Note: the PDK is modified. The flow below ran on ASAP7 with modified .lib files, in which the cells' delays, pin capacitances and power were randomly rescaled. The results are therefore not those of the original ASAP7. The other PDK files (.lef, .gds, wire RC) are unchanged.

[src/rtl/calc_input_cond_if.sv]
// Pin-side and datapath-side signals of the calculator input-conditioning stage.
// master drives the raw pins; slave is the conditioning block.
interface calc_input_cond_if #(
  parameter int SW_BITS = 8,
  parameter int BT_BITS = 4
);
  logic [SW_BITS-1:0]   sw_in;
  logic [BT_BITS-1:0]   bt_in;
  logic [SW_BITS/2-1:0] a;
  logic [SW_BITS/2-1:0] b;
  logic [BT_BITS-1:0]   op_sel;
  logic                 op_strobe;
  logic                 opnd_strobe;
  logic [1:0]           range_err;

  modport master (
    output sw_in, bt_in,
    input  a, b, op_sel, op_strobe, opnd_strobe, range_err
  );

  modport slave (
    input  sw_in, bt_in,
    output a, b, op_sel, op_strobe, opnd_strobe, range_err
  );
endinterface

[src/rtl/calc_input_cond.sv]
// Synchronise and debounce calculator switches/buttons, latch the operation select.
// Optional macro CALC_INPUT_OP_TOGGLE_EN: re-pressing the selected button blanks op_sel.
module calc_input_cond #(
  parameter int SW_BITS = 8,
  parameter int BT_BITS = 4,
  parameter int DEB_CNT = 160000,
  parameter int CNT_W   = 18
) (
  input  logic             clk16M,
  input  logic             rst,
  calc_input_cond_if.slave io
);

  localparam int HALF = SW_BITS / 2;
  localparam logic [CNT_W-1:0] DEB_LAST = CNT_W'(DEB_CNT - 1);

  function automatic logic [BT_BITS-1:0] lowest_one_hot(input logic [BT_BITS-1:0] v);
    logic [BT_BITS-1:0] r;
    r = '0;
    for (int i = BT_BITS - 1; i >= 0; i--) begin
      if (v[i]) begin
        r    = '0;
        r[i] = 1'b1;
      end
    end
    return r;
  endfunction

  logic [SW_BITS-1:0] sw_meta_p0, sw_sync_p1, sw_last_p1, sw_deb_p2;
  logic [CNT_W-1:0]   sw_cnt_p2;
  logic               vld_p2;

  logic [BT_BITS-1:0] bt_meta_p0, bt_sync_p1, bt_deb_p2, bt_deb_p3;
  logic [CNT_W-1:0]   bt_cnt_p2 [BT_BITS];
  logic [BT_BITS-1:0] bt_rise_p3;

  logic [HALF-1:0]    a_p3, b_p3;
  logic [1:0]         range_err_p3;
  logic               opnd_strobe_p3;
  logic [BT_BITS-1:0] op_sel_p3;
  logic               op_strobe_p3;

  // p0/p1: two-flop synchronisers; p2: shared-counter bus debounce
  always_ff @(posedge clk16M) begin
    if (rst) begin
      sw_meta_p0 <= '0;
      sw_sync_p1 <= '0;
      sw_last_p1 <= '0;
      sw_deb_p2  <= '0;
      sw_cnt_p2  <= '0;
      vld_p2     <= 1'b0;
    end else begin
      sw_meta_p0 <= io.sw_in;
      sw_sync_p1 <= sw_meta_p0;
      sw_last_p1 <= sw_sync_p1;
      vld_p2     <= 1'b0;
      if (sw_sync_p1 == sw_deb_p2) begin
        sw_cnt_p2 <= '0;
      end else if ((sw_sync_p1 != sw_last_p1) && (sw_last_p1 != sw_deb_p2)) begin
        // bus moved to yet another value while already counting
        sw_cnt_p2 <= '0;
      end else if (sw_cnt_p2 == DEB_LAST) begin
        sw_deb_p2 <= sw_sync_p1;
        sw_cnt_p2 <= '0;
        vld_p2    <= 1'b1;
      end else begin
        sw_cnt_p2 <= sw_cnt_p2 + CNT_W'(1);
      end
    end
  end

  // p0/p1: button synchronisers; p2: per-button debounce
  always_ff @(posedge clk16M) begin
    if (rst) begin
      bt_meta_p0 <= '0;
      bt_sync_p1 <= '0;
      bt_deb_p2  <= '0;
      for (int i = 0; i < BT_BITS; i++) bt_cnt_p2[i] <= '0;
    end else begin
      bt_meta_p0 <= io.bt_in;
      bt_sync_p1 <= bt_meta_p0;
      for (int i = 0; i < BT_BITS; i++) begin
        if (bt_sync_p1[i] == bt_deb_p2[i]) begin
          bt_cnt_p2[i] <= '0;
        end else if (bt_cnt_p2[i] == DEB_LAST) begin
          bt_deb_p2[i] <= bt_sync_p1[i];
          bt_cnt_p2[i] <= '0;
        end else begin
          bt_cnt_p2[i] <= bt_cnt_p2[i] + CNT_W'(1);
        end
      end
    end
  end

  always_comb begin
    bt_rise_p3 = lowest_one_hot(bt_deb_p2 & ~bt_deb_p3);
  end

  // p3: registered outputs
  always_ff @(posedge clk16M) begin
    if (rst) begin
      a_p3           <= '0;
      b_p3           <= '0;
      range_err_p3   <= '0;
      opnd_strobe_p3 <= 1'b0;
      bt_deb_p3      <= '0;
      op_sel_p3      <= '0;
      op_strobe_p3   <= 1'b0;
    end else begin
      a_p3           <= sw_deb_p2[SW_BITS-1:HALF];
      b_p3           <= sw_deb_p2[HALF-1:0];
      range_err_p3   <= {sw_deb_p2[SW_BITS-1:HALF] > HALF'(9),
                         sw_deb_p2[HALF-1:0] > HALF'(9)};
      opnd_strobe_p3 <= vld_p2;
      bt_deb_p3      <= bt_deb_p2;
      op_strobe_p3   <= |bt_rise_p3;
      if (|bt_rise_p3) begin
`ifdef CALC_INPUT_OP_TOGGLE_EN
        if ((op_sel_p3 & bt_rise_p3) != '0) op_sel_p3 <= '0;
        else                                op_sel_p3 <= bt_rise_p3;
`else
        op_sel_p3 <= bt_rise_p3;
`endif
      end
    end
  end

  assign io.a           = a_p3;
  assign io.b           = b_p3;
  assign io.range_err   = range_err_p3;
  assign io.opnd_strobe = opnd_strobe_p3;
  assign io.op_sel      = op_sel_p3;
  assign io.op_strobe   = op_strobe_p3;

endmodule

[src/flat_wrapper.sv]
// flat-port wrapper written by rule: the top's interface ports become plain ports
module calc_input_cond_flat 
#(
  parameter int SW_BITS = 8,
  parameter int BT_BITS = 4,
  parameter int DEB_CNT = 160000,
  parameter int CNT_W   = 18
)
  (clk16M, rst, io_sw_in, io_bt_in, io_a, io_b, io_op_sel, io_op_strobe, io_opnd_strobe, io_range_err);
  calc_input_cond_if #(.SW_BITS(SW_BITS), .BT_BITS(BT_BITS)) io_i ();
  input  logic clk16M;
  input  logic rst;
  input wire logic [$bits(io_i.sw_in)-1:0] io_sw_in;
  input wire logic [$bits(io_i.bt_in)-1:0] io_bt_in;
  output wire logic [$bits(io_i.a)-1:0] io_a;
  output wire logic [$bits(io_i.b)-1:0] io_b;
  output wire logic [$bits(io_i.op_sel)-1:0] io_op_sel;
  output wire logic [$bits(io_i.op_strobe)-1:0] io_op_strobe;
  output wire logic [$bits(io_i.opnd_strobe)-1:0] io_opnd_strobe;
  output wire logic [$bits(io_i.range_err)-1:0] io_range_err;
  assign io_i.sw_in = io_sw_in;
  assign io_i.bt_in = io_bt_in;
  assign io_a = io_i.a;
  assign io_b = io_i.b;
  assign io_op_sel = io_i.op_sel;
  assign io_op_strobe = io_i.op_strobe;
  assign io_opnd_strobe = io_i.opnd_strobe;
  assign io_range_err = io_i.range_err;
  calc_input_cond #(.SW_BITS(SW_BITS), .BT_BITS(BT_BITS), .DEB_CNT(DEB_CNT), .CNT_W(CNT_W)) u_core (.clk16M(clk16M), .rst(rst), .io(io_i));
endmodule
[config.mk]
export PLATFORM = asap7
export DESIGN_NAME = calc_input_cond_flat
export DESIGN_NICKNAME = d
export VERILOG_FILES = /design/src/rtl/calc_input_cond_if.sv /design/src/rtl/calc_input_cond.sv /design/src/flat_wrapper.sv
export SDC_FILE = /design/constraint.sdc
export NUM_CORES = 1
export LEC_CHECK = 0
export BUFFER_PORTS_ARGS = -buffer_cell BUFx2_ASAP7_75t_R
export CAP_MARGIN = 20
export CORE_ASPECT_RATIO = 0.9
export CORE_MARGIN = 1.5
export CORE_UTILIZATION = 61
export CORNER = TC
export DETAILED_ROUTE_END_ITERATION = 10
export HOLD_SLACK_MARGIN = 10.0
export PLACE_DENSITY = 0.88
export SYNTH_ARGS = -nofsm -noshare
export SYNTH_HDL_FRONTEND = slang
export SYNTH_SLANG_ARGS = --single-unit
export TC_NLDM_LIB_FILES = /design/modified/asap7sc7p5t_AO_RVT_TT_nldm_211120.lib /design/modified/asap7sc7p5t_INVBUF_RVT_TT_nldm_220122.lib /design/modified/asap7sc7p5t_OA_RVT_TT_nldm_211120.lib /design/modified/asap7sc7p5t_SIMPLE_RVT_TT_nldm_211120.lib /design/modified/asap7sc7p5t_SEQ_RVT_TT_nldm_220123.lib
[constraint.sdc]
# times in ps, capacitances in fF
create_clock -name clk16M -period 554 [get_ports clk16M]
set_input_delay 27.7 -clock clk16M [delete_from_list [all_inputs] [get_ports clk16M]]
set_output_delay 27.7 -clock clk16M [all_outputs]
set_load 0.5 [all_outputs]
[asap7_excerpts/config.mk]
# Excerpt of asap7/config.mk
# A value set with ?= is a default, which the design's own settings replace.
export DONT_USE_CELLS          = *x1p*_ASAP7* *xp*_ASAP7*
export DONT_USE_CELLS          += SDF* ICG*
export PLACE_DENSITY ?= 0.60
export MIN_ROUTING_LAYER       ?= M2
export MIN_CLK_ROUTING_LAYER   ?= M4
export MAX_ROUTING_LAYER       ?= M7
[asap7_excerpts/tech.lef]
# Excerpt of asap7/lef/asap7_tech_1x_201209.lef
LAYER M2
  TYPE ROUTING ;
  DIRECTION HORIZONTAL ;
  WIDTH 0.018 ;
  PITCH 0.045 0.036 ;
END M2
LAYER M3
  TYPE ROUTING ;
  DIRECTION VERTICAL ;
  PITCH 0.036 ;
  WIDTH 0.018 ;
END M3
LAYER M4
  TYPE ROUTING ;
  DIRECTION HORIZONTAL ;
  PITCH 0.048 ;
  WIDTH 0.024 ;
END M4
LAYER M5
  TYPE ROUTING ;
  DIRECTION VERTICAL ;
  PITCH 0.048 ;
  WIDTH 0.024 ;
END M5
LAYER M6
  TYPE ROUTING ;
  DIRECTION HORIZONTAL ;
  PITCH 0.064 ;
  WIDTH 0.032 ;
END M6
LAYER M7
  TYPE ROUTING ;
  DIRECTION VERTICAL ;
  PITCH 0.064 ;
  WIDTH 0.032 ;
  TYPE ROUTING ;
  DIRECTION VERTICAL ;
END M7
# Excerpt of asap7/lef/asap7sc7p5t_28_R_1x_220121a.lef
SITE asap7sc7p5t
  CLASS CORE ;
  SIZE 0.054 BY 0.270 ;
END asap7sc7p5t
[asap7_excerpts/setRC.tcl]
# Excerpt of asap7/setRC.tcl
# kohm/um and fF/um, for estimates until the routed wires are extracted.
set_layer_rc -layer M2 -resistance 4.62311E-02 -capacitance 1.84542E-01
set_layer_rc -layer M3 -resistance 3.63251E-02 -capacitance 1.53955E-01
set_layer_rc -layer M4 -resistance 2.03083E-02 -capacitance 1.89434E-01
set_layer_rc -layer M5 -resistance 1.93005E-02 -capacitance 1.71593E-01
set_layer_rc -layer M6 -resistance 1.18619E-02 -capacitance 1.76146E-01
set_layer_rc -layer M7 -resistance 1.25311E-02 -capacitance 1.47030E-01
set_wire_rc -signal -resistance 3.23151E-02 -capacitance 1.73323E-01
set_wire_rc -clock -resistance 5.13971E-02 -capacitance 1.44549E-01
[asap7_excerpts/modified/cells.lib]
/* Modified .lib (not the original ASAP7 values) */
/* Excerpt of the modified library that the flow read. Cells: for some kinds of gate, the type with
   the most total area after synthesis of run 1. It also covers part of the worst setup path after
   layout of run 1. Delay tables are given for some arcs of that path, cut to the rows and columns
   near its slews and loads. Of an arc's conditions, only those that set its delay on the path are
   kept. The other tables are samples, cut to their first index points. All files have the units and
   conditions of the first. Other cells, attributes and tables are omitted. */
/* /design/modified/asap7sc7p5t_AO_RVT_TT_nldm_211120.lib (modified) */
library (asap7sc7p5t_AO_RVT_TT_nldm_211120) {
  delay_model : table_lookup;
  capacitive_load_unit (1,ff);
  leakage_power_unit : "1pW";
  time_unit : "1ps";
  voltage_unit : "1V";
  nom_voltage : 0.7;
  lu_table_template (delay_template_7x7_x1) {
    variable_1 : input_net_transition;
    variable_2 : total_output_net_capacitance;
  }
  cell (AO21x1_ASAP7_75t_R) {
    area : 0.08748;
    leakage_power () {
      value : 196.559;
    }
    pin (Y) {
      direction : output;
      function : "(A1 * A2) + (B)";
      max_capacitance : 46.08;
      timing () {
        related_pin : "A1";
        timing_sense : positive_unate;
        timing_type : combinational;
        cell_rise (delay_template_7x7_x1) {
          index_1 ("5, 10, 20");
          index_2 ("0.72, 1.44");
          values ( \
            "21.0356, 25.1644", \
            "22.4334, 26.5601", \
            "25.0009, 29.132" \
          );
        }
      }
    }
    pin (A1) {
      direction : input;
      capacitance : 0.539344;
    }
    pin (A2) {
      direction : input;
      capacitance : 0.552919;
    }
    pin (B) {
      direction : input;
      capacitance : 0.553615;
    }
  }
}
/* /design/modified/asap7sc7p5t_INVBUF_RVT_TT_nldm_220122.lib (modified) */
library (asap7sc7p5t_INVBUF_RVT_TT_nldm_211120) {
  lu_table_template (delay_template_7x7_x1) {
    variable_1 : input_net_transition;
    variable_2 : total_output_net_capacitance;
  }
  cell (BUFx2_ASAP7_75t_R) {
    area : 0.0729;
    leakage_power () {
      value : 188.268;
    }
    pin (Y) {
      direction : output;
      function : "A";
      max_capacitance : 92.16;
      timing () {
        related_pin : "A";
        timing_sense : positive_unate;
        timing_type : combinational;
        cell_rise (delay_template_7x7_x1) {
          index_1 ("5, 10, 20");
          index_2 ("1.44, 2.88, 5.76");
          values ( \
            "18.1674, 21.7244, 28.134", \
            "20.0745, 23.5567, 30.0838", \
            "23.5402, 27.0459, 33.4272" \
          );
        }
      }
    }
    pin (A) {
      direction : input;
      capacitance : 0.641135;
    }
  }
  cell (INVx1_ASAP7_75t_R) {
    area : 0.04374;
    leakage_power () {
      value : 120.735;
    }
    pin (Y) {
      direction : output;
      function : "!A";
      max_capacitance : 46.08;
      timing () {
        related_pin : "A";
        timing_sense : negative_unate;
        timing_type : combinational;
        cell_rise (delay_template_7x7_x1) {
          index_1 ("5, 10");
          index_2 ("0.72, 1.44");
          values ( \
            "6.69994, 9.54601", \
            "8.43838, 11.2674" \
          );
        }
      }
    }
    pin (A) {
      direction : input;
      capacitance : 0.613729;
    }
  }
}
/* /design/modified/asap7sc7p5t_OA_RVT_TT_nldm_211120.lib (modified) */
library (asap7sc7p5t_OA_RVT_TT_nldm_211120) {
  lu_table_template (delay_template_7x7_x1) {
    variable_1 : input_net_transition;
    variable_2 : total_output_net_capacitance;
  }
  cell (OA211x2_ASAP7_75t_R) {
    area : 0.11664;
    pin (Y) {
      direction : output;
      function : "(A1 * B * C) + (A2 * B * C)";
      max_capacitance : 92.16;
      timing () {
        related_pin : "C";
        timing_sense : positive_unate;
        timing_type : combinational;
        when : "(A1 * A2 * B)";
        cell_fall (delay_template_7x7_x1) {
          index_1 ("20, 40, 80");
          index_2 ("1.44, 2.88, 5.76");
          values ( \
            "43.3671, 47.5634, 54.1659", \
            "51.2672, 55.4574, 62.1003", \
            "66.014, 70.2724, 76.9272" \
          );
        }
      }
    }
    pin (A1) {
      direction : input;
      capacitance : 0.492973;
    }
    pin (A2) {
      direction : input;
      capacitance : 0.522077;
    }
    pin (B) {
      direction : input;
      capacitance : 0.39775;
    }
    pin (C) {
      direction : input;
      capacitance : 0.408499;
    }
  }
  cell (OAI21x1_ASAP7_75t_R) {
    area : 0.11664;
    leakage_power () {
      value : 197.52;
    }
    pin (Y) {
      direction : output;
      function : "(!A1 * !A2) + (!B)";
      max_capacitance : 46.08;
    }
    pin (A1) {
      direction : input;
      capacitance : 1.12352;
    }
    pin (A2) {
      direction : input;
      capacitance : 0.962022;
    }
    pin (B) {
      direction : input;
      capacitance : 1.2632;
    }
  }
}
/* /design/modified/asap7sc7p5t_SIMPLE_RVT_TT_nldm_211120.lib (modified) */
library (asap7sc7p5t_SIMPLE_RVT_TT_nldm_211120) {
  lu_table_template (delay_template_7x7_x1) {
    variable_1 : input_net_transition;
    variable_2 : total_output_net_capacitance;
  }
  power_lut_template (power_template_7x7_x1) {
    variable_1 : input_transition_time;
    variable_2 : total_output_net_capacitance;
  }
  cell (AND3x1_ASAP7_75t_R) {
    area : 0.08748;
    leakage_power () {
      value : 218.649;
    }
    pin (Y) {
      direction : output;
      function : "(A * B * C)";
      max_capacitance : 46.08;
      internal_power () {
        related_pin : "C";
        rise_power (power_template_7x7_x1) {
          index_1 ("5, 10");
          index_2 ("0.72, 1.44");
          values ( \
            "0.0874963, 0.091313", \
            "0.0846191, 0.0882609" \
          );
        }
      }
    }
    pin (A) {
      direction : input;
      capacitance : 0.684116;
    }
    pin (B) {
      direction : input;
      capacitance : 0.641497;
    }
    pin (C) {
      direction : input;
      capacitance : 0.640656;
    }
  }
  cell (AND4x2_ASAP7_75t_R) {
    area : 0.11664;
    pin (Y) {
      direction : output;
      function : "(A * B * C * D)";
      max_capacitance : 92.16;
      timing () {
        related_pin : "D";
        timing_sense : positive_unate;
        timing_type : combinational;
        cell_fall (delay_template_7x7_x1) {
          index_1 ("80, 160");
          index_2 ("11.52, 23.04");
          values ( \
            "71.1582, 94.2372", \
            "87.6216, 110.717" \
          );
        }
      }
    }
    pin (A) {
      direction : input;
      capacitance : 0.689158;
    }
    pin (B) {
      direction : input;
      capacitance : 0.63934;
    }
    pin (C) {
      direction : input;
      capacitance : 0.636472;
    }
    pin (D) {
      direction : input;
      capacitance : 0.656347;
    }
  }
  cell (NAND2x1_ASAP7_75t_R) {
    area : 0.08748;
    leakage_power () {
      value : 202.543;
    }
    pin (Y) {
      direction : output;
      function : "(!A) + (!B)";
      max_capacitance : 46.08;
      timing () {
        related_pin : "A";
        timing_sense : negative_unate;
        timing_type : combinational;
        cell_rise (delay_template_7x7_x1) {
          index_1 ("5, 10");
          index_2 ("0.72, 1.44");
          values ( \
            "14.3204, 18.411", \
            "16.6876, 20.9125" \
          );
        }
      }
      internal_power () {
        related_pin : "B";
        rise_power (power_template_7x7_x1) {
          index_1 ("5, 10, 20");
          index_2 ("0.72, 1.44, 2.88");
          values ( \
            "0.188078, 0.19556, 0.201619", \
            "0.180679, 0.186541, 0.193321", \
            "0.173359, 0.177819, 0.184575" \
          );
        }
      }
    }
    pin (A) {
      direction : input;
      capacitance : 1.0991;
    }
    pin (B) {
      direction : input;
      capacitance : 1.09927;
    }
  }
  cell (NOR2x1_ASAP7_75t_R) {
    area : 0.08748;
    leakage_power () {
      value : 118.991;
    }
    pin (Y) {
      direction : output;
      function : "(!A * !B)";
      max_capacitance : 46.08;
      timing () {
        related_pin : "A";
        timing_sense : negative_unate;
        timing_type : combinational;
        cell_rise (delay_template_7x7_x1) {
          index_1 ("5, 10, 20");
          index_2 ("0.72, 1.44, 2.88");
          values ( \
            "9.78094, 12.7377, 18.5626", \
            "11.3655, 14.3456, 20.2008", \
            "13.8814, 17.1975, 23.0841" \
          );
        }
      }
    }
    pin (A) {
      direction : input;
      capacitance : 0.971319;
    }
    pin (B) {
      direction : input;
      capacitance : 0.986665;
    }
  }
  cell (OR3x1_ASAP7_75t_R) {
    area : 0.08748;
    leakage_power () {
      value : 228.197;
    }
    pin (Y) {
      direction : output;
      function : "(A) + (B) + (C)";
      max_capacitance : 46.08;
      timing () {
        related_pin : "A";
        timing_sense : positive_unate;
        timing_type : combinational;
        cell_fall (delay_template_7x7_x1) {
          index_1 ("10, 20, 40");
          index_2 ("5.76, 11.52, 23.04");
          values ( \
            "54.9927, 77.5481, 121.751", \
            "58.3696, 80.9645, 125.153", \
            "64.9651, 87.5977, 131.799" \
          );
        }
      }
    }
    pin (A) {
      direction : input;
      capacitance : 0.632915;
    }
    pin (B) {
      direction : input;
      capacitance : 0.591776;
    }
    pin (C) {
      direction : input;
      capacitance : 0.592082;
    }
  }
  cell (XNOR2x2_ASAP7_75t_R) {
    area : 0.16038;
    leakage_power () {
      value : 551.131;
    }
    pin (Y) {
      direction : output;
      function : "(A * B) + (!A * !B)";
      max_capacitance : 92.16;
      timing () {
        related_pin : "A";
        timing_sense : positive_unate;
        timing_type : combinational;
        when : "B";
        cell_rise (delay_template_7x7_x1) {
          index_1 ("5, 10");
          index_2 ("1.44, 2.88");
          values ( \
            "35.7506, 41.784", \
            "37.6355, 43.6682" \
          );
        }
      }
    }
    pin (A) {
      direction : input;
      capacitance : 1.03101;
    }
    pin (B) {
      direction : input;
      capacitance : 0.996769;
    }
  }
}
/* /design/modified/asap7sc7p5t_SEQ_RVT_TT_nldm_220123.lib (modified) */
library (asap7sc7p5t_SEQ_RVT_TT_nldm_220123) {
  lu_table_template (delay_template_7x7) {
    variable_1 : input_net_transition;
    variable_2 : total_output_net_capacitance;
  }
  power_lut_template (passive_power_template_7x1) {
    variable_1 : input_transition_time;
  }
  cell (DFFHQNx1_ASAP7_75t_R) {
    area : 0.2916;
    leakage_power () {
      value : 663.94;
    }
    pin (QN) {
      direction : output;
      function : "IQN";
      max_capacitance : 46.08;
      timing () {
        related_pin : "CLK";
        timing_sense : non_unate;
        timing_type : rising_edge;
        cell_fall (delay_template_7x7) {
          index_1 ("5, 10, 20, 40");
          index_2 ("2.88, 5.76");
          values ( \
            "68.3761, 82.7906", \
            "70.3924, 84.8074", \
            "74.187, 88.6056", \
            "80.7152, 95.1362" \
          );
        }
      }
    }
    pin (CLK) {
      direction : input;
      capacitance : 0.493725;
      internal_power () {
        when : "(!D * !QN)";
        fall_power (passive_power_template_7x1) {
          index_1 ("5, 10");
          values ( \
            "0.665651, 0.66167" \
          );
        }
      }
    }
    pin (D) {
      direction : input;
      capacitance : 0.581175;
    }
    ff (IQN,IQNN) {
      clocked_on : "CLK";
      next_state : "!D";
    }
  }
}
Results with the modified .lib:
# Word level (Yosys, flattened, before mapping)
# Memories as Yosys holds them, arrays and structs flattened.
# Index checks and enable logic that the tools add are counted.
[classes]
n_addsub = 5
magnitude_cmp = 2
n_eq_ne = 12
mux = 63
bitwise = 20
reduce_logical = 9
[op_table]
columns = ["op", "n"]
rows = [
  ["$mux 18", 12],
  ["$add 18x1->18 const B", 5],
  ["$eq 18x18->1 const B", 5],
  ["$mux 1", 47],
  ["$mux 4", 4],
  ["$ne 8x8->1", 2],
  ["$or 1x1->1", 12],
  ["$eq 8x8->1", 1],
  ["$gt 4x4->1 const B", 2],
  ["$reduce_and 2->1", 4],
  ["$reduce_or 4->1", 2],
  ["$not 1->1", 6],
  ["$and 4x4->4", 1],
  ["$eq 1x1->1", 4],
  ["$not 4->4", 1],
  ["$reduce_and 3->1", 1],
  ["$reduce_or 3->1", 1],
  ["$logic_and 1x1->1", 1],
]
[word_totals]
regBits = 83
mem_bits_rw = 72
out_inout_bits = 16
word_cells = 131
n_memories = 1
[memory_table]
columns = ["name", "depth", "width", "read_ports", "rd_ports_with_merged_regs", "wr", "line_no", "text"]
rows = [
  ["u_core.bt_cnt_p2", 4, 18, 4, 0, 4, "calc_input_cond.sv:34", "logic [CNT_W-1:0] bt_cnt_p2 [BT_BITS];"],
]

# Logic depth before layout (Yosys ltp)
# Gate-level depths: netlist of run 1.
[logic_depth]
ltp_word = 7
depth_mapped = 7
depth_no_buf = 5

# Least setup slack after synthesis of run 1
# OpenSTA, ideal clock, no wires.
[synth_timing]
kind = "register to register"
startpoint = "memory u_core.bt_cnt_p2[3][0]"
endpoint = "memory u_core.bt_cnt_p2[3][17]"
arrival_time_ps = 378.8
t_required_ps = 532.9
path_slack_ps = 154.1
stages_incl_launch_ff = 6
n_path_buf = 0
synth_period_minus_slack_ps = 399.9
cell_sequence = "DFFHQNx1 OR4x1 OR5x1 OR5x1 XOR2x2 AND2x4"
[synth_rtl]
columns = ["element", "line_no"]
rows = [
  ["start: declaration", "calc_input_cond.sv:34"],
]

# Worst setup path in the final report of run 1
[layout_timing]
startpoint = "register u_core.sw_cnt_p2[0]"
endpoint = "register u_core.sw_cnt_p2[16]"
[layout_via]
elab_chain_cells = 2
word_cells_on_any_way = 3
[layout_lines]
columns = ["element", "line_no", "text"]
rows = [
  ["start: declaration", "calc_input_cond.sv:30", "logic [CNT_W-1:0] sw_cnt_p2;"],
  ["start signal: assignment", "calc_input_cond.sv:67", "sw_cnt_p2 <= sw_cnt_p2 + CNT_W'(1);"],
  ["branches (longest 2 deep; another with $add 18x1->18)", "--", ""],
]
# Parallel ways; which one is timed is not known.
# A chain may end at the register's enable or synchronous reset.

# The excerpt's cells in the synthesized netlist of run 1
[synth_cells_by_type]
columns = ["cell", "n", "total_area_um2"]
rows = [
  ["DFFHQNx1", 155, 45.198],
  ["AND3x1", 69, 6.036],
  ["NAND2x1", 56, 4.899],
  ["XNOR2x2", 27, 4.330],
  ["OR3x1", 39, 3.412],
  ["NOR2x1", 35, 3.062],
  ["OAI21x1", 19, 2.216],
  ["INVx1", 38, 1.662],
  ["AO21x1", 8, 0.700],
  ["OA211x2", 6, 0.700],
  ["BUFx2", 9, 0.656],
  ["AND4x2", 1, 0.117],
  ["types not in the excerpt (21)", 151, 17.860],
  ["total", 613, 90.848],
]

# Worst setup path after layout of run 1, arc by arc
# Extracted parasitics: loads include the wires, and delays are computed at the effective capacitance, not at the whole load.
[layout_path_start]
kind = "register to register"
launch_clk_at_ps = 94.1
[layout_arcs]
columns = ["cell", "pins", "edge_in_out", "input_wire_delay_ps", "in_slew_ps", "fanout", "load_fF", "arc_delay_ps"]
rows = [
  ["DFFHQNx1", "CLK to QN", "rise to fall", 0.0, 17.1, 5, 4.36, 80.4],
  ["OR4x2", "A to Y", "fall to fall", 0.3, 53.7, 7, 5.34, 75.2],
  ["OR2x2", "A to Y", "fall to fall", 0.7, 38.4, 4, 3.95, 43.8],
  ["OR3x1", "A to Y", "fall to fall", 0.2, 24.2, 10, 10.73, 78.5],
  ["AND4x2", "D to Y", "fall to fall", 0.2, 97.3, 18, 14.44, 79.2],
  ["OA211x2", "C to Y", "fall to fall", 2.5, 70.5, 1, 0.75, 60.5],
]
[layout_path_end]
arrival_time_ps = 515.6
t_required_ps = 644.5
path_slack_ps = 129.0

Results with the modified .lib:
==> tab_implementation.tex, run 1 <==
\begin{tabular}{lr}
\hline
Metric & Value \\
\hline
\multicolumn{2}{l}{\textbf{Worst setup path}} \\
Slowest stage delay, CP & between 80 and 90 ps \\
Required time of the worst setup path & $\sim$640 ps \\
Data arrival, critical path & 516 ps \\
Crit path cell chain & OR4x2, OR2x2, OR3x1, AND4x2, OA211x2 \\
Kind of critical path & flop to flop \\
Max stage delay cell, worst path & DFFHQNx1 \\
CP Max Fanout & 18 \\
Endpoint kind of the worst setup timing path & flop \\
Critical path's top delay family & simple AND/OR/NAND/NOR gates \\
Launching element type of the critical path & flop \\
Worst path bufs/invs & 0 \\
\multicolumn{2}{l}{\textbf{Yosys}} \\
Share of synthesized cell area in and, or, nand and nor gates & 0.3121 \\
Share of async-settable or async-resettable flops after synthesis & 0 \\
Net count of the mapped netlist & roughly 630 \\
Number of warnings issued by yosys & 1 \\
Combinational family with the most area after synthesis & simple AND/OR/NAND/NOR gates \\
Cells after Synth & 613 \\
Top-count cell post-synth & DFFHQNx1 \\
Synthesized-area fraction occupied by adder cells & 0 \\
Post-synthesis cell type count & 33 \\
Post-synthesis sequential area ratio & 0.4975 \\
Top cells by instance count after synthesis & DFFHQNx1 (155), AND3x1 (69), NAND2x1 (56), OR3x1 (39), INVx1 (38) \\
Largest cells by area after synthesis & DFFHQNx1 (50\%), AND3x1 (6.6\%), NAND2x1 (5.4\%) \\
Seq cells post-synth & around 160 \\
Post-synth design cell area & $\sim$91 µm² \\
Area leader, netlist & DFFHQNx1 \\
Area fraction in compound gates after synthesis & 0.07222 \\
Most used flip-flop cell after synthesis & DFFHQNx1 \\
Fraction of synthesized cell area taken by the top area cell type & 0.4975 \\
Post-synthesis area per instance & $\sim$0.15 µm² \\
Xor/xnor share of the synthesized area & 0.08490 \\
\multicolumn{2}{l}{\textbf{Placement}} \\
Post-DP HPWL & around 900 µm \\
Post-placement cell count & 712 \\
Placement-stage worst setup slack & 134.0 ps \\
Post-place instance area & roughly 94 µm² \\
Global placement routability congestion & 0.5215 \\
Port Buf Inserts & 29 \\
\multicolumn{2}{l}{\textbf{Cells and area}} \\
Layout Utilization & 0.7118 \\
Area Growth Syn to Fin & 13.71\% \\
Final layout net count & between 700 and 800 \\
Number of inserted diodes & 0 \\
Fraction of layout instances using a drive strength above 1 & 0.3413 \\
Non-Filler Instances & 793 \\
Area of all placed cells without fillers & between 100 and 150 µm² \\
\multicolumn{2}{l}{\textbf{Clock network}} \\
Setup repair bufs after CTS & 0 \\
Clock tree from TritonCTS & done \\
Number of buffers created by CTS & 17 \\
Buffers from clock root to sink, at most & 2 \\
CTS clk-pin slew, worst paths & 18 ps \\
Number of clock sinks & about 160 \\
Depth of the CTS H-tree & 4 \\
Clk Tree Root Cell & BUFx4 \\
Skew-Pair Late Insertion Delay & roughly 100 ps \\
\multicolumn{2}{l}{\textbf{Power and ir drop}} \\
Sum of internal, switching and leakage power & 730.7 µW \\
Leakage dissipation & approximately 220 nW \\
Worst voltage drop across the vdd grid & 2.972 mV \\
Power density cells & approximately 7100 nW/µm² \\
\multicolumn{2}{l}{\textbf{Route}} \\
Detailed Routing Iterations Pass 1 & 4 \\
Number of DRC markers in iteration 0 & between 150 and 200 \\
Wirelength, routed & about 1400 µm \\
Number of nets with antenna violations after routing & 0 \\
Wirelength per Cell & $\sim$1.7 µm \\
Total DRC errors in the routed layout & 0 \\
Via/cell ratio & slightly below 7 \\
Number of vias in the routed layout & 5351 \\
\multicolumn{2}{l}{\textbf{STA}} \\
Min Tclk post-route & 425.0 ps \\
Layout Skew & 10.52 ps \\
Final setup margin & about 130 ps \\
Final setup vio count & 0 \\
Number of failing hold endpoints at the final stage & 0 \\
Number of pins with negative max-slew slack in the final report & 0 \\
Setup TNS Final & 0 ps \\
Worst max-slew margin expressed relative to the limit & 0.4629 \\
Transition at the pin with the smallest max-transition slack & about 170 ps \\
WHS & approximately 23 ps \\
Tcrit/Tclk final & 0.7672 \\
Fmax & about 2400 MHz \\
Setup repair after global routing missed its margin & no \\
\multicolumn{2}{l}{\textbf{Floorplan}} \\
I/O pin count & 30 \\
Std cell rows & 42 \\
Die Wd & approximately 16 µm \\
Initial Utilization & 0.6260 \\
Core outline area & $\sim$150 µm² \\
Die footprint & approximately 230 µm² \\
Chip Height & 14.58 µm \\
\multicolumn{2}{l}{\textbf{GRT}} \\
M2 routing resource usage after global routing & 0.1578 \\
Global-route wire length before repair & roughly 2300 µm \\
Global-route total usage across every layer & 0.07590 \\
GRT Residual Overflow & 0 \\
Largest net degree at the start of global routing & 39 \\
Most utilized layer in the global route result & M3 \\
M3 Use GR & 0.1635 \\
M4 demand-to-capacity share in global routing & 0.02488 \\
Via count of the first global-routing pass & 5207 \\
\multicolumn{2}{l}{\textbf{Run status}} \\
Run status & completed \\
\multicolumn{2}{l}{\textbf{Min path}} \\
Type of the tightest min-delay check & input port to flop \\
\multicolumn{2}{l}{\textbf{Run}} \\
Maximum capacitance violations & 0 \\
\hline
\end{tabular}
## metal layers
metal  routed length [µm]  up-vias
M5                     28        0
M4                     78       26
M6                      0        0
M7                      0        -
M3                    739      166
M2                    538     2923
M1                      -     2236
## worst min-delay path, stage by stage
cell    delay, ps
BUFx2          14
BUFx2          19
BUFx3          51
NOR2x1         21
## flip-flops by register name, summed over array words and instances, names as in the netlist
register               cells
u_core.bt_deb_p3           4
u_core.io.a                4
u_core.bt_cnt_p2          72
u_core.io.opnd_strobe      1
u_core.sw_sync_p1          8
u_core.vld_p2              1
u_core.io.op_sel           4
u_core.sw_deb_p2           8
u_core.sw_meta_p0          8
u_core.sw_last_p1          8
u_core.io.op_strobe        1
u_core.bt_sync_p1          4
u_core.io.range_err        2
u_core.bt_meta_p0          4
u_core.io.b                4
u_core.bt_deb_p2           4
u_core.sw_cnt_p2          18
## where the power goes
| part | internal [mW] | total (mW) | switching [mW] |
|---|---|---|---|
| Combinational | 0.0138 | 0.0278 | 0.0139 |
| Sequential | 0.388 | 0.392 | 0.00338 |
| Clock | 0.177 | 0.311 | 0.135 |
| Total | 0.578 | 0.731 | 0.152 |
## path summary, 6_finish.rpt
| check | start | end | slack (ps) | cells after the start |
|---|---|---|---|---|
| max reg2reg | u_core.sw_cnt_p2[0]$_SDFF_PP0_ | u_core.sw_cnt_p2[16]$_SDFF_PP0_ | 129 | 5 |
| min | rst | u_core.io.opnd_strobe$_SDFF_PP0_ | 23 | 4 |
| max | u_core.sw_cnt_p2[0]$_SDFF_PP0_ | u_core.sw_cnt_p2[16]$_SDFF_PP0_ | 129 | 5 |
| min reg2reg | u_core.bt_meta_p0[3]$_SDFF_PP0_ | u_core.bt_sync_p1[3]$_SDFF_PP0_ | 50 | 1 |
## cell families after synthesis
group                     after synthesis
DFF                                   155
xor gates and xnor gates               48
and+or+nand+nor                       308
AOI/OAI and AO/OA                      49
buffers and inverters                  53
## repair_timing
action                    4_1_cts  5_1_grt
hold endpoints to repair       20        0
hold buffers                   49        0
resized for setup               0        0
## cell type report
cell class              instances  area [µm²]
repair buffers                 79       5.774
multi-input cells             405       42.63
fillers                       588       41.83
inverters                      38       1.662
clock buffers                  24       4.768
flip-flops and latches        155       45.20
clock inverters                 8      0.8165
well taps                      84       2.449
## placed cells by master, fill, tap and decap left out, drive strengths merged
master / Yosys / layout
NAND3: 1 / 1
AOI22: 1 / 1
OR4: 26 / 26
AND3: 75 / 75
AND2: 40 / 40
AO21: 8 / 8
NOR2: 35 / 35
XOR2: 20 / 20
OA21: 1 / 1
OR3: 42 / 42
CKINVDC: 0 / 1
OA31: 8 / 8
NOR3: 1 / 1
OA211: 6 / 6
DFFHQN: 155 / 155
AND4: 8 / 8
AO22: 1 / 1
NAND2: 56 / 56
OR2: 18 / 18
AOI21: 1 / 1
INV: 38 / 45
XNOR2: 28 / 28
OR5: 6 / 6
OAI21: 19 / 19
AOI211: 4 / 4
BUF: 15 / 103
Note: power is estimated with default switching activity, not from simulation.
==> run 2: changes to the inputs <==
--- a/config.mk
+++ b/config.mk
@@ -5,15 +5,16 @@
 export SDC_FILE = /design/constraint.sdc
 export NUM_CORES = 1
 export LEC_CHECK = 0
+export ABC_AREA = 1
 export BUFFER_PORTS_ARGS = -buffer_cell BUFx2_ASAP7_75t_R
 export CAP_MARGIN = 20
 export CORE_ASPECT_RATIO = 0.9
 export CORE_MARGIN = 1.5
-export CORE_UTILIZATION = 61
+export CORE_UTILIZATION = 62
 export CORNER = TC
 export DETAILED_ROUTE_END_ITERATION = 10
 export HOLD_SLACK_MARGIN = 10.0
-export PLACE_DENSITY = 0.88
+export PLACE_DENSITY = 0.89
 export SYNTH_ARGS = -nofsm -noshare
 export SYNTH_HDL_FRONTEND = slang
 export SYNTH_SLANG_ARGS = --single-unit
==> constraint.sdc (replaced) <==
# times in ps, capacitances in fF
create_clock -name clk16M -period 420 [get_ports clk16M]
set_input_delay 21 -clock clk16M [delete_from_list [all_inputs] [get_ports clk16M]]
set_output_delay 21 -clock clk16M [all_outputs]
set_load 0.5 [all_outputs]
Results with the modified .lib:
==> run 2 against run 1 <==
Net effect:
- synthesized area grew 19%
- core utilization shrank 0.76 points
- critical endpoint is now u_core.bt_cnt_p2[2][15]$_SDFF_PN0_
- largest cell class is now multi-input gates
- count of clock-buffer cells in the layout shrank 4
- worst hold slack lost 8.4 ps
- wire length grew 13%
==> tab_implementation.tex, run 2 <==
\begin{tabular}{lr}
\hline
Metric & Value \\
\hline
\multicolumn{2}{l}{\textbf{Min path}} \\
Worst Hold End & u\_core.bt\_deb\_p2[1]\$\_SDFFE\_PP0P\_ (was u\_core.io.opnd\_strobe\$\_SDFF\_PP0\_) \\
Type of the tightest min-delay check & input port to flop (unchanged) \\
Startpoint of the tightest hold check path & rst (unchanged) \\
Worst Hold Path Cells & 6 (was 4) \\
\multicolumn{2}{l}{\textbf{Clock network}} \\
Clk Tree Root Cell & BUFx4 (unchanged) \\
Clock tree from TritonCTS & done (unchanged) \\
Cts hold-fix bufs & 50 (was 49) \\
Skew-Pair Late Insertion Delay & 98 ps (was 100 ps) \\
Number of buffers created by CTS & 17 (unchanged) \\
Depth of the CTS H-tree & 4 (unchanged) \\
Number of clock sinks & 155 (unchanged) \\
CTS clk-pin slew, worst paths & 18 ps (about the same) \\
Buffers from clock root to sink, at most & 2 (unchanged) \\
Post-cts gate resize count & 0 (unchanged) \\
Setup repair bufs after CTS & 0 (unchanged) \\
\multicolumn{2}{l}{\textbf{GRT}} \\
GRT Residual Overflow & 0 (unchanged) \\
Global-route wire length before repair & 2664 µm (was 2316 µm) \\
Global-route total usage across every layer & 0.07575 (was 0.07590) \\
Via count of the first global-routing pass & 6249 (was 5207) \\
Largest net degree at the start of global routing & 40 (was 39) \\
\multicolumn{2}{l}{\textbf{Route}} \\
Wire length on M3 & 802 µm (was 739 µm) \\
Wirelength, routed & 1563 µm (was 1384 µm) \\
Number of nets with antenna violations after routing & 0 (unchanged) \\
Number of vias in the routed layout & 6521 (was 5351) \\
Via/cell ratio & 6.140 (was 6.748) \\
Total DRC errors in the routed layout & 0 (unchanged) \\
Detailed Routing Iterations Pass 1 & 4 (unchanged) \\
WL M2 & 641 µm (was 538 µm) \\
Number of DRC markers in iteration 0 & 137 (was 166) \\
M4 wire length & 89 µm (was 78 µm) \\
Wirelength per Cell & 1.472 µm (was 1.745 µm) \\
\multicolumn{2}{l}{\textbf{Yosys}} \\
Post-synthesis cell type count & 31 (was 33) \\
Fraction of synthesized cell area taken by the top area cell type & 0.4172 (was 0.4975) \\
Most used flip-flop cell after synthesis & DFFHQNx1 (unchanged) \\
Seq cells post-synth & 155 (unchanged) \\
Top-count cell post-synth & NOR2x1 (was DFFHQNx1) \\
Area leader, netlist & DFFHQNx1 (unchanged) \\
Top cells by instance count after synthesis & NOR2x1 (244), DFFHQNx1 (155), INVx1 (149), AND3x1 (41), AND2x2 (38) (was DFFHQNx1 (155), AND3x1 (69), NAND2x1 (56), OR3x1 (39), INVx1 (38)) \\
Largest cells by area after synthesis & DFFHQNx1 (42\%), NOR2x1 (20\%), INVx1 (6.0\%) (was DFFHQNx1 (50\%), AND3x1 (6.6\%), NAND2x1 (5.4\%)) \\
Post-synth design cell area & 108.3 µm² (was 90.85 µm²) \\
Post-synthesis sequential area ratio & 0.4172 (was 0.4975) \\
Cells after Synth & 866 (was 613) \\
Share of async-settable or async-resettable flops after synthesis & 0 (unchanged) \\
Post-synthesis area per instance & 0.1251 µm² (was 0.1482 µm²) \\
Number of warnings issued by yosys & 1 (unchanged) \\
Net count of the mapped netlist & 880 (was 627) \\
\multicolumn{2}{l}{\textbf{Placement}} \\
Global placement routability congestion & 0.5453 (was 0.5215) \\
Post-DP HPWL & 1095 µm (was 903.1 µm) \\
Post-place instance area & 112.5 µm² (was 94.14 µm²) \\
Port Buf Inserts & 29 (unchanged) \\
\multicolumn{2}{l}{\textbf{STA}} \\
Final setup vio count & 0 (unchanged) \\
Setup repair after global routing missed its margin & no (unchanged) \\
Number of pins with negative max-slew slack in the final report & 0 (unchanged) \\
Fmax & 2688 MHz (was 2353 MHz) \\
WHS & 15.03 ps (was 23.38 ps) \\
Transition at the pin with the smallest max-transition slack & 204.2 ps (was 171.9 ps) \\
Worst max-slew margin expressed relative to the limit & 0.3620 (was 0.4629) \\
Layout Skew & 7.316 ps (was 10.52 ps) \\
Setup TNS Final & 0 ps (unchanged) \\
Tcrit/Tclk final & 0.8857 (was 0.7672) \\
Number of failing hold endpoints at the final stage & 0 (unchanged) \\
Min Tclk post-route & 372.0 ps (was 425.0 ps) \\
\multicolumn{2}{l}{\textbf{Worst setup path}} \\
Reg2reg setup slack & 48 ps (was 129 ps) \\
Worst-case reg-to-reg path depth & 7 (was 5) \\
Kind of critical path & flop to flop (unchanged) \\
Crit path cell chain & NOR2x2, AND2x2, INVx1, NOR3x1, NAND2x2, OAI21x1, NOR3x1 (was OR4x2, OR2x2, OR3x1, AND4x2, OA211x2) \\
Reg2reg start & u\_core.bt\_cnt\_p2[2][0]\$\_SDFF\_PN0\_ (was u\_core.sw\_cnt\_p2[0]\$\_SDFF\_PP0\_) \\
CP Max Fanout & 16 (was 18) \\
Max stage delay cell, worst path & OAI21x1 (was DFFHQNx1) \\
Reg-to-Reg End & u\_core.bt\_cnt\_p2[2][15]\$\_SDFF\_PN0\_ (was u\_core.sw\_cnt\_p2[16]\$\_SDFF\_PP0\_) \\
Endpoint kind of the worst setup timing path & flop (unchanged) \\
Critical path's top delay family & simple AND/OR/NAND/NOR gates (unchanged) \\
Crit path top cell by count & NOR3x1 \\
Worst path bufs/invs & 1 (was 0) \\
Launching element type of the critical path & flop (unchanged) \\
Required time of the worst setup path & 502 ps (was 645 ps) \\
Data arrival, critical path & 454 ps (was 516 ps) \\
Slowest stage delay, CP & 97 ps (was 80 ps) \\
\multicolumn{2}{l}{\textbf{Cells and area}} \\
Top library cells by usage in the layout, fill and taps aside & NOR2x1 (244), DFFHQNx1 (155), INVx1 (151) (was DFFHQNx1 (155), BUFx2 (78), AND3x1 (69)) \\
Most common cell after layout, fill and taps aside & NOR2x1 (was DFFHQNx1) \\
Final layout net count & 971 (was 710) \\
Area Growth Syn to Fin & 12.03\% (was 13.71\%) \\
Number of inserted diodes & 0 (unchanged) \\
Top Registers & u\_core.bt\_cnt\_p2: 72 flops, u\_core.sw\_cnt\_p2: 18 flops (unchanged) \\
Most flops, register & u\_core.bt\_cnt\_p2 (unchanged) \\
Fraction of layout instances using a drive strength above 1 & 0.2412 (was 0.3413) \\
Area of all placed cells without fillers & 121.4 µm² (was 103.3 µm²) \\
Number of flip-flops in the largest register & 72 (unchanged) \\
Layout Utilization & 0.7042 (was 0.7118) \\
\multicolumn{2}{l}{\textbf{Floorplan}} \\
Std cell rows & 46 (was 42) \\
Die footprint & 263.2 µm² (was 231.2 µm²) \\
I/O pin count & 30 (unchanged) \\
Die Wd & 16.93 µm (was 15.86 µm) \\
Chip Height & 15.54 µm (was 14.58 µm) \\
Core outline area & 172.4 µm² (was 145.1 µm²) \\
Initial Utilization & 0.6286 (was 0.6260) \\
\multicolumn{2}{l}{\textbf{Power and ir drop}} \\
Sum of internal, switching and leakage power & 941.8 µW (was 730.7 µW) \\
Leakage dissipation & 223.6 nW (was 216.6 nW) \\
Worst voltage drop across the vdd grid & 4.619 mV (was 2.972 mV) \\
Power density cells & 7759 nW/µm² (was 7073 nW/µm²) \\
\multicolumn{2}{l}{\textbf{Run status}} \\
Run status & completed (unchanged) \\
\multicolumn{2}{l}{\textbf{Run}} \\
Maximum capacitance violations & 0 (unchanged) \\
\hline
\end{tabular}
run 2: cell count changes in the layout (fill, tap and decap cells not counted), sizes merged, moves of 24 or more:
| cell | change |
|---|---|
| INV | +124 |
| NOR3 | +27 |
| NOR2 | +224 |
| AND3 | -29 |
| OR3 | -38 |
| XNOR2 | -24 |
| OA21 | +25 |
run 2: worst max-delay path by stage:
| stage | cells after the start | from | slack (ps) | endpoint |
|---|---|---|---|---|
| 5_1_grt | 7 | u_core.bt_cnt_p2[2][0]$_SDFF_PN0_ | 31 | u_core.bt_cnt_p2[2][16]$_SDFF_PN0_ |
| 6_report | 7 | u_core.bt_cnt_p2[2][0]$_SDFF_PN0_ | 48 | u_core.bt_cnt_p2[2][15]$_SDFF_PN0_ |
| 3_3_place_gp | 9 | u_core.bt_cnt_p2[0][0]$_SDFF_PN0_ | 65 | u_core.bt_cnt_p2[0][15]$_SDFF_PN0_ |
| 2_1_floorplan | 9 | u_core.bt_cnt_p2[0][0]$_SDFF_PN0_ | 96 | u_core.bt_cnt_p2[0][8]$_SDFF_PN0_ |
| 4_1_cts | 7 | u_core.bt_cnt_p2[2][0]$_SDFF_PN0_ | 47 | u_core.bt_cnt_p2[2][16]$_SDFF_PN0_ |
| 3_5_place_dp | 9 | u_core.bt_cnt_p2[0][0]$_SDFF_PN0_ | 56 | u_core.bt_cnt_p2[0][15]$_SDFF_PN0_ |
run 2: power breakdown:
| part | switching [mW] | internal [mW] |
|---|---|---|
| clock | 0.188 | 0.198 |
| combinational | 0.0234 | 0.0175 |
| sequential | 0.00414 | 0.511 |
run 2: logic make-up (layout without fill, tap and decap cells):
logic type             count (synthesis)  count (layout)  synth area share
XOR/XNOR                              20              20           0.02961
AO/OA/AOI/OAI                         87              87           0.08720
buffers and inverters                169             273           0.07536
flip-flops                           155             155            0.4172
AND/OR/NAND/NOR                      435             435            0.3907
run 2: final cells by class:
| class | count | area, µm² |
|---|---|---|
| Clock inverter | 12 | 1.298 |
| Timing Repair Buffer | 83 | 6.167 |
| Inverter | 158 | 7.130 |
| Sequential cell | 155 | 45.20 |
| Clock buffer | 20 | 3.922 |
| Multi-Input combinational cell | 542 | 54.98 |
| Fill cell | 829 | 50.99 |
| Tap cell | 92 | 2.683 |
run 2: per-stage QoR:
stage / setup WS (ps) / instances
6_report: 47.99 / 1062
5_1_grt: 31.39 / 1062
4_1_cts: 47.24 / 1062
3_5_place_dp: 56.25 / 980
3_3_place_gp: 64.56 / 980
2_1_floorplan: 95.68 / 866
run 2: per-layer routing:
layer | part of all wire | up-vias | track usage
M3 | 0.51 | 227 | 0.1574
M4 | 0.057 | 40 | 0.02240
M1 | - | 2831 | -
M7 | 0 | - | 0
M6 | 0 | 0 | 0
M2 | 0.41 | 3423 | 0.1663
M5 | 0.019 | 0 | 0.02131
run 2: worst register-to-register path: cells and delay by family, from the launching register on:
kind / cells / stage delay (ps)
AND/OR/NAND/NOR: 5 / 169
flip-flops: 1 / 74
buffers and inverters: 1 / 18
AO/OA/AOI/OAI: 1 / 98
==> run 3: changes to the inputs <==
--- a/config.mk
+++ b/config.mk
@@ -5,16 +5,17 @@
 export SDC_FILE = /design/constraint.sdc
 export NUM_CORES = 1
 export LEC_CHECK = 0
-export ABC_AREA = 1
+export ABC_AREA = 0
 export BUFFER_PORTS_ARGS = -buffer_cell BUFx2_ASAP7_75t_R
 export CAP_MARGIN = 20
 export CORE_ASPECT_RATIO = 0.9
 export CORE_MARGIN = 1.5
-export CORE_UTILIZATION = 62
+export CORE_UTILIZATION = 61
 export CORNER = TC
 export DETAILED_ROUTE_END_ITERATION = 10
 export HOLD_SLACK_MARGIN = 10.0
-export PLACE_DENSITY = 0.89
+export PLACE_DENSITY = 0.88
+export SLEW_MARGIN = 20
 export SYNTH_ARGS = -nofsm -noshare
 export SYNTH_HDL_FRONTEND = slang
 export SYNTH_SLANG_ARGS = --single-unit
Results with the modified .lib:
==> run 3 against run 2 <==
Net effect:
- final cell count shrank 24%
- setup slack got worse by 37 ps
- via count is 16% lower
- maximum frequency shrank 9.1%
- core utilization increased by 1.3 points
- critical path depth is 2 lower
- power is 0.72% higher
- flip-flop and latch count unchanged
- global-route usage shrank 0.15 points
- largest cell class is now registers
==> tab_implementation.tex, run 3 (synthesis results as in run 1) <==
\begin{tabular}{lr}
\hline
Metric & Value \\
\hline
\multicolumn{2}{l}{\textbf{Route}} \\
WL M2 & 511 µm (was 641 µm) \\
M4 wire length & 94 µm (was 89 µm) \\
Wirelength, routed & 1346 µm (was 1563 µm) \\
Detailed Routing Iterations Pass 1 & 4 (unchanged) \\
Number of nets with antenna violations after routing & 0 (unchanged) \\
Wirelength per Cell & 1.678 µm (was 1.472 µm) \\
Number of DRC markers in iteration 0 & 136 (was 137) \\
Wire length on M3 & 710 µm (was 802 µm) \\
Number of vias in the routed layout & 5455 (was 6521) \\
Total DRC errors in the routed layout & 0 (unchanged) \\
Via/cell ratio & 6.802 (was 6.140) \\
\multicolumn{2}{l}{\textbf{Cells and area}} \\
Top library cells by usage in the layout, fill and taps aside & DFFHQNx1 (155), BUFx2 (78), AND3x1 (69) (was NOR2x1 (244), DFFHQNx1 (155), INVx1 (151)) \\
Layout Utilization & 0.7176 (was 0.7042) \\
Number of flip-flops in the largest register & 72 (unchanged) \\
Most flops, register & u\_core.bt\_cnt\_p2 (unchanged) \\
Area taken by multi-input logic gates & 42.63 µm² (was 54.98 µm²) \\
Footprint of the flip-flops and latches & 45.20 µm² (unchanged) \\
Number of inserted diodes & 0 (unchanged) \\
Fraction of layout instances using a drive strength above 1 & 0.3524 (was 0.2412) \\
Number of filler instances in the final layout & 589 (was 829) \\
Area Growth Syn to Fin & 14.64\% (was 12.03\%) \\
Final layout net count & 719 (was 971) \\
Top Registers & u\_core.bt\_cnt\_p2: 72 flops, u\_core.sw\_cnt\_p2: 18 flops (unchanged) \\
Most common cell after layout, fill and taps aside & DFFHQNx1 (was NOR2x1) \\
\multicolumn{2}{l}{\textbf{STA}} \\
Tcrit/Tclk final & 0.9741 (was 0.8857) \\
Number of failing hold endpoints at the final stage & 0 (unchanged) \\
Fmax & 2444 MHz (was 2688 MHz) \\
Setup TNS Final & 0 ps (unchanged) \\
Worst max-slew margin expressed relative to the limit & 0.4645 (was 0.3620) \\
Layout Skew & 7.388 ps (was 7.316 ps) \\
Transition at the pin with the smallest max-transition slack & 171.4 ps (was 204.2 ps) \\
Final setup vio count & 0 (unchanged) \\
Min Tclk post-route & 409.1 ps (was 372.0 ps) \\
Number of pins with negative max-slew slack in the final report & 0 (unchanged) \\
Setup repair after global routing missed its margin & no (unchanged) \\
\multicolumn{2}{l}{\textbf{Clock network}} \\
Clock tree from TritonCTS & done (unchanged) \\
CTS clk-pin slew, worst paths & 19 ps (was 18 ps) \\
Cts hold-fix bufs & 49 (was 50) \\
Number of buffers created by CTS & 17 (unchanged) \\
Depth of the CTS H-tree & 4 (unchanged) \\
Post-cts gate resize count & 0 (unchanged) \\
Clk Tree Root Cell & BUFx4 (unchanged) \\
Setup repair bufs after CTS & 0 (unchanged) \\
Buffers from clock root to sink, at most & 2 (unchanged) \\
Skew-Pair Late Insertion Delay & 98 ps (about the same) \\
Number of clock sinks & 155 (unchanged) \\
\multicolumn{2}{l}{\textbf{Floorplan}} \\
Die Wd & 15.86 µm (was 16.93 µm) \\
Chip Height & 14.58 µm (was 15.54 µm) \\
Initial Utilization & 0.6260 (was 0.6286) \\
I/O pin count & 30 (unchanged) \\
Die footprint & 231.2 µm² (was 263.2 µm²) \\
Core outline area & 145.1 µm² (was 172.4 µm²) \\
Std cell rows & 42 (was 46) \\
\multicolumn{2}{l}{\textbf{Power and ir drop}} \\
Worst voltage drop across the vdd grid & 3.664 mV (was 4.619 mV) \\
Power density cells & 9108 nW/µm² (was 7759 nW/µm²) \\
Leakage dissipation & 219.6 nW (was 223.6 nW) \\
\multicolumn{2}{l}{\textbf{GRT}} \\
GRT Residual Overflow & 0 (unchanged) \\
Via count of the first global-routing pass & 5250 (was 6249) \\
Global-route total usage across every layer & 0.07425 (was 0.07575) \\
Largest net degree at the start of global routing & 39 (was 40) \\
Global-route wire length before repair & 2278 µm (was 2664 µm) \\
\multicolumn{2}{l}{\textbf{Worst setup path}} \\
CP Max Fanout & 7 (was 16) \\
Crit path cell chain & OR5x1, OR4x1, OR5x1, XOR2x2, AND2x4 (was NOR2x2, AND2x2, INVx1, NOR3x1, NAND2x2, OAI21x1, NOR3x1) \\
Kind of critical path & flop to flop (unchanged) \\
Crit path top cell by count & OR5x1 (was NOR3x1) \\
Data arrival, critical path & 489 ps (was 454 ps) \\
Required time of the worst setup path & 500 ps (was 502 ps) \\
Worst-case reg-to-reg path depth & 5 (was 7) \\
Slowest stage delay, CP & 81 ps (was 97 ps) \\
Launching element type of the critical path & flop (unchanged) \\
Endpoint kind of the worst setup timing path & flop (unchanged) \\
Max stage delay cell, worst path & OR5x1 (was OAI21x1) \\
\multicolumn{2}{l}{\textbf{Min path}} \\
Type of the tightest min-delay check & input port to flop (unchanged) \\
Worst Hold Path Cells & 4 (was 6) \\
\multicolumn{2}{l}{\textbf{Run}} \\
Maximum capacitance violations & 0 (unchanged) \\
\multicolumn{2}{l}{\textbf{Placement}} \\
Global placement routability congestion & 0.5216 (was 0.5453) \\
Post-DP HPWL & 897.1 µm (was 1095 µm) \\
Port Buf Inserts & 29 (unchanged) \\
\multicolumn{2}{l}{\textbf{Run status}} \\
Run status & completed (unchanged) \\
\hline
\end{tabular}
run 3: cell types whose count changed in the layout (fill, tap and decap cells not counted), moves of 17 or more:
| cell | delta |
|---|---|
| AND3x1 | +28 |
| AOI21x1 | -17 |
| INVx1 | -113 |
| NAND2x1 | +19 |
| NOR2x1 | -209 |
| NOR3x1 | -27 |
| OA21x2 | -25 |
| OR2x2 | +18 |
| OR3x1 | +35 |
| OR4x1 | +18 |
| XNOR2x2 | +23 |
run 3: layer usage:
| layer | vias up | global-route usage | share of wire |
|---|---|---|---|
| M7 | - | 0 | 0 |
| M6 | 0 | 0 | 0 |
| M5 | 0 | 0.02254 | 0.022 |
| M4 | 31 | 0.02351 | 0.070 |
| M3 | 239 | 0.1594 | 0.53 |
| M2 | 2931 | 0.1543 | 0.38 |
| M1 | 2254 | - | - |
run 3: area by class of cell:
class	instances	area share
flip-flops and latches	155	0.4340
clock buffers	20	0.03794
inverters	38	0.01596
clock inverters	12	0.01624
well taps	84	0.02352
repair buffers	88	0.06300
multi-input cells	405	0.4094
run 3: worst paths after layout:
path	from	endpoint	slack, ps
worst max register to register	u_core.bt_cnt_p2[0][2]$_SDFF_PN0_	u_core.bt_cnt_p2[0][17]$_SDFF_PN0_	11
worst min-delay path	rst	u_core.io.opnd_strobe$_SDFF_PP0_	14
worst max-delay path	u_core.bt_cnt_p2[0][2]$_SDFF_PN0_	u_core.bt_cnt_p2[0][17]$_SDFF_PN0_	11
worst min register to register	u_core.sw_meta_p0[1]$_SDFF_PP0_	u_core.sw_sync_p1[1]$_SDFF_PP0_	50
run 3: through the flow:
stage | instance area, µm² | cells | setup slack, ps | power (mW) | hold WS (ps)
2_1_floorplan | 90.85 | 613 | 20.12 | 0.5592 | 29.35
3_3_place_gp | 94.93 | 721 | 18.54 | 0.5627 | 47.67
6_report | 104.1 | 802 | 10.86 | 0.9486 | 14.32
4_1_cts | 104.1 | 802 | 10.59 | 0.9498 | 16.17
5_1_grt | 104.1 | 802 | 1.096 | 0.9648 | 14.89
3_5_place_dp | 94.93 | 721 | 13.41 | 0.5634 | 47.83
run 3: critical path, delay by kind of cell, from the launching register on:
family,cells,cell delay (ps)
flip-flops,1,72
XOR/XNOR,1,65
AND/OR/NAND/NOR,4,255
run 3: where the power goes:
| group | total (mW) | leakage, nW | switching, mW | internal, mW |
|---|---|---|---|---|
| clock | 0.396 | 11.9 | 0.194 | 0.202 |
| combinational | 0.0380 | 109 | 0.0189 | 0.0189 |
| sequential | 0.515 | 98.5 | 0.00369 | 0.511 |
| total | 0.949 | 220 | 0.216 | 0.732 |
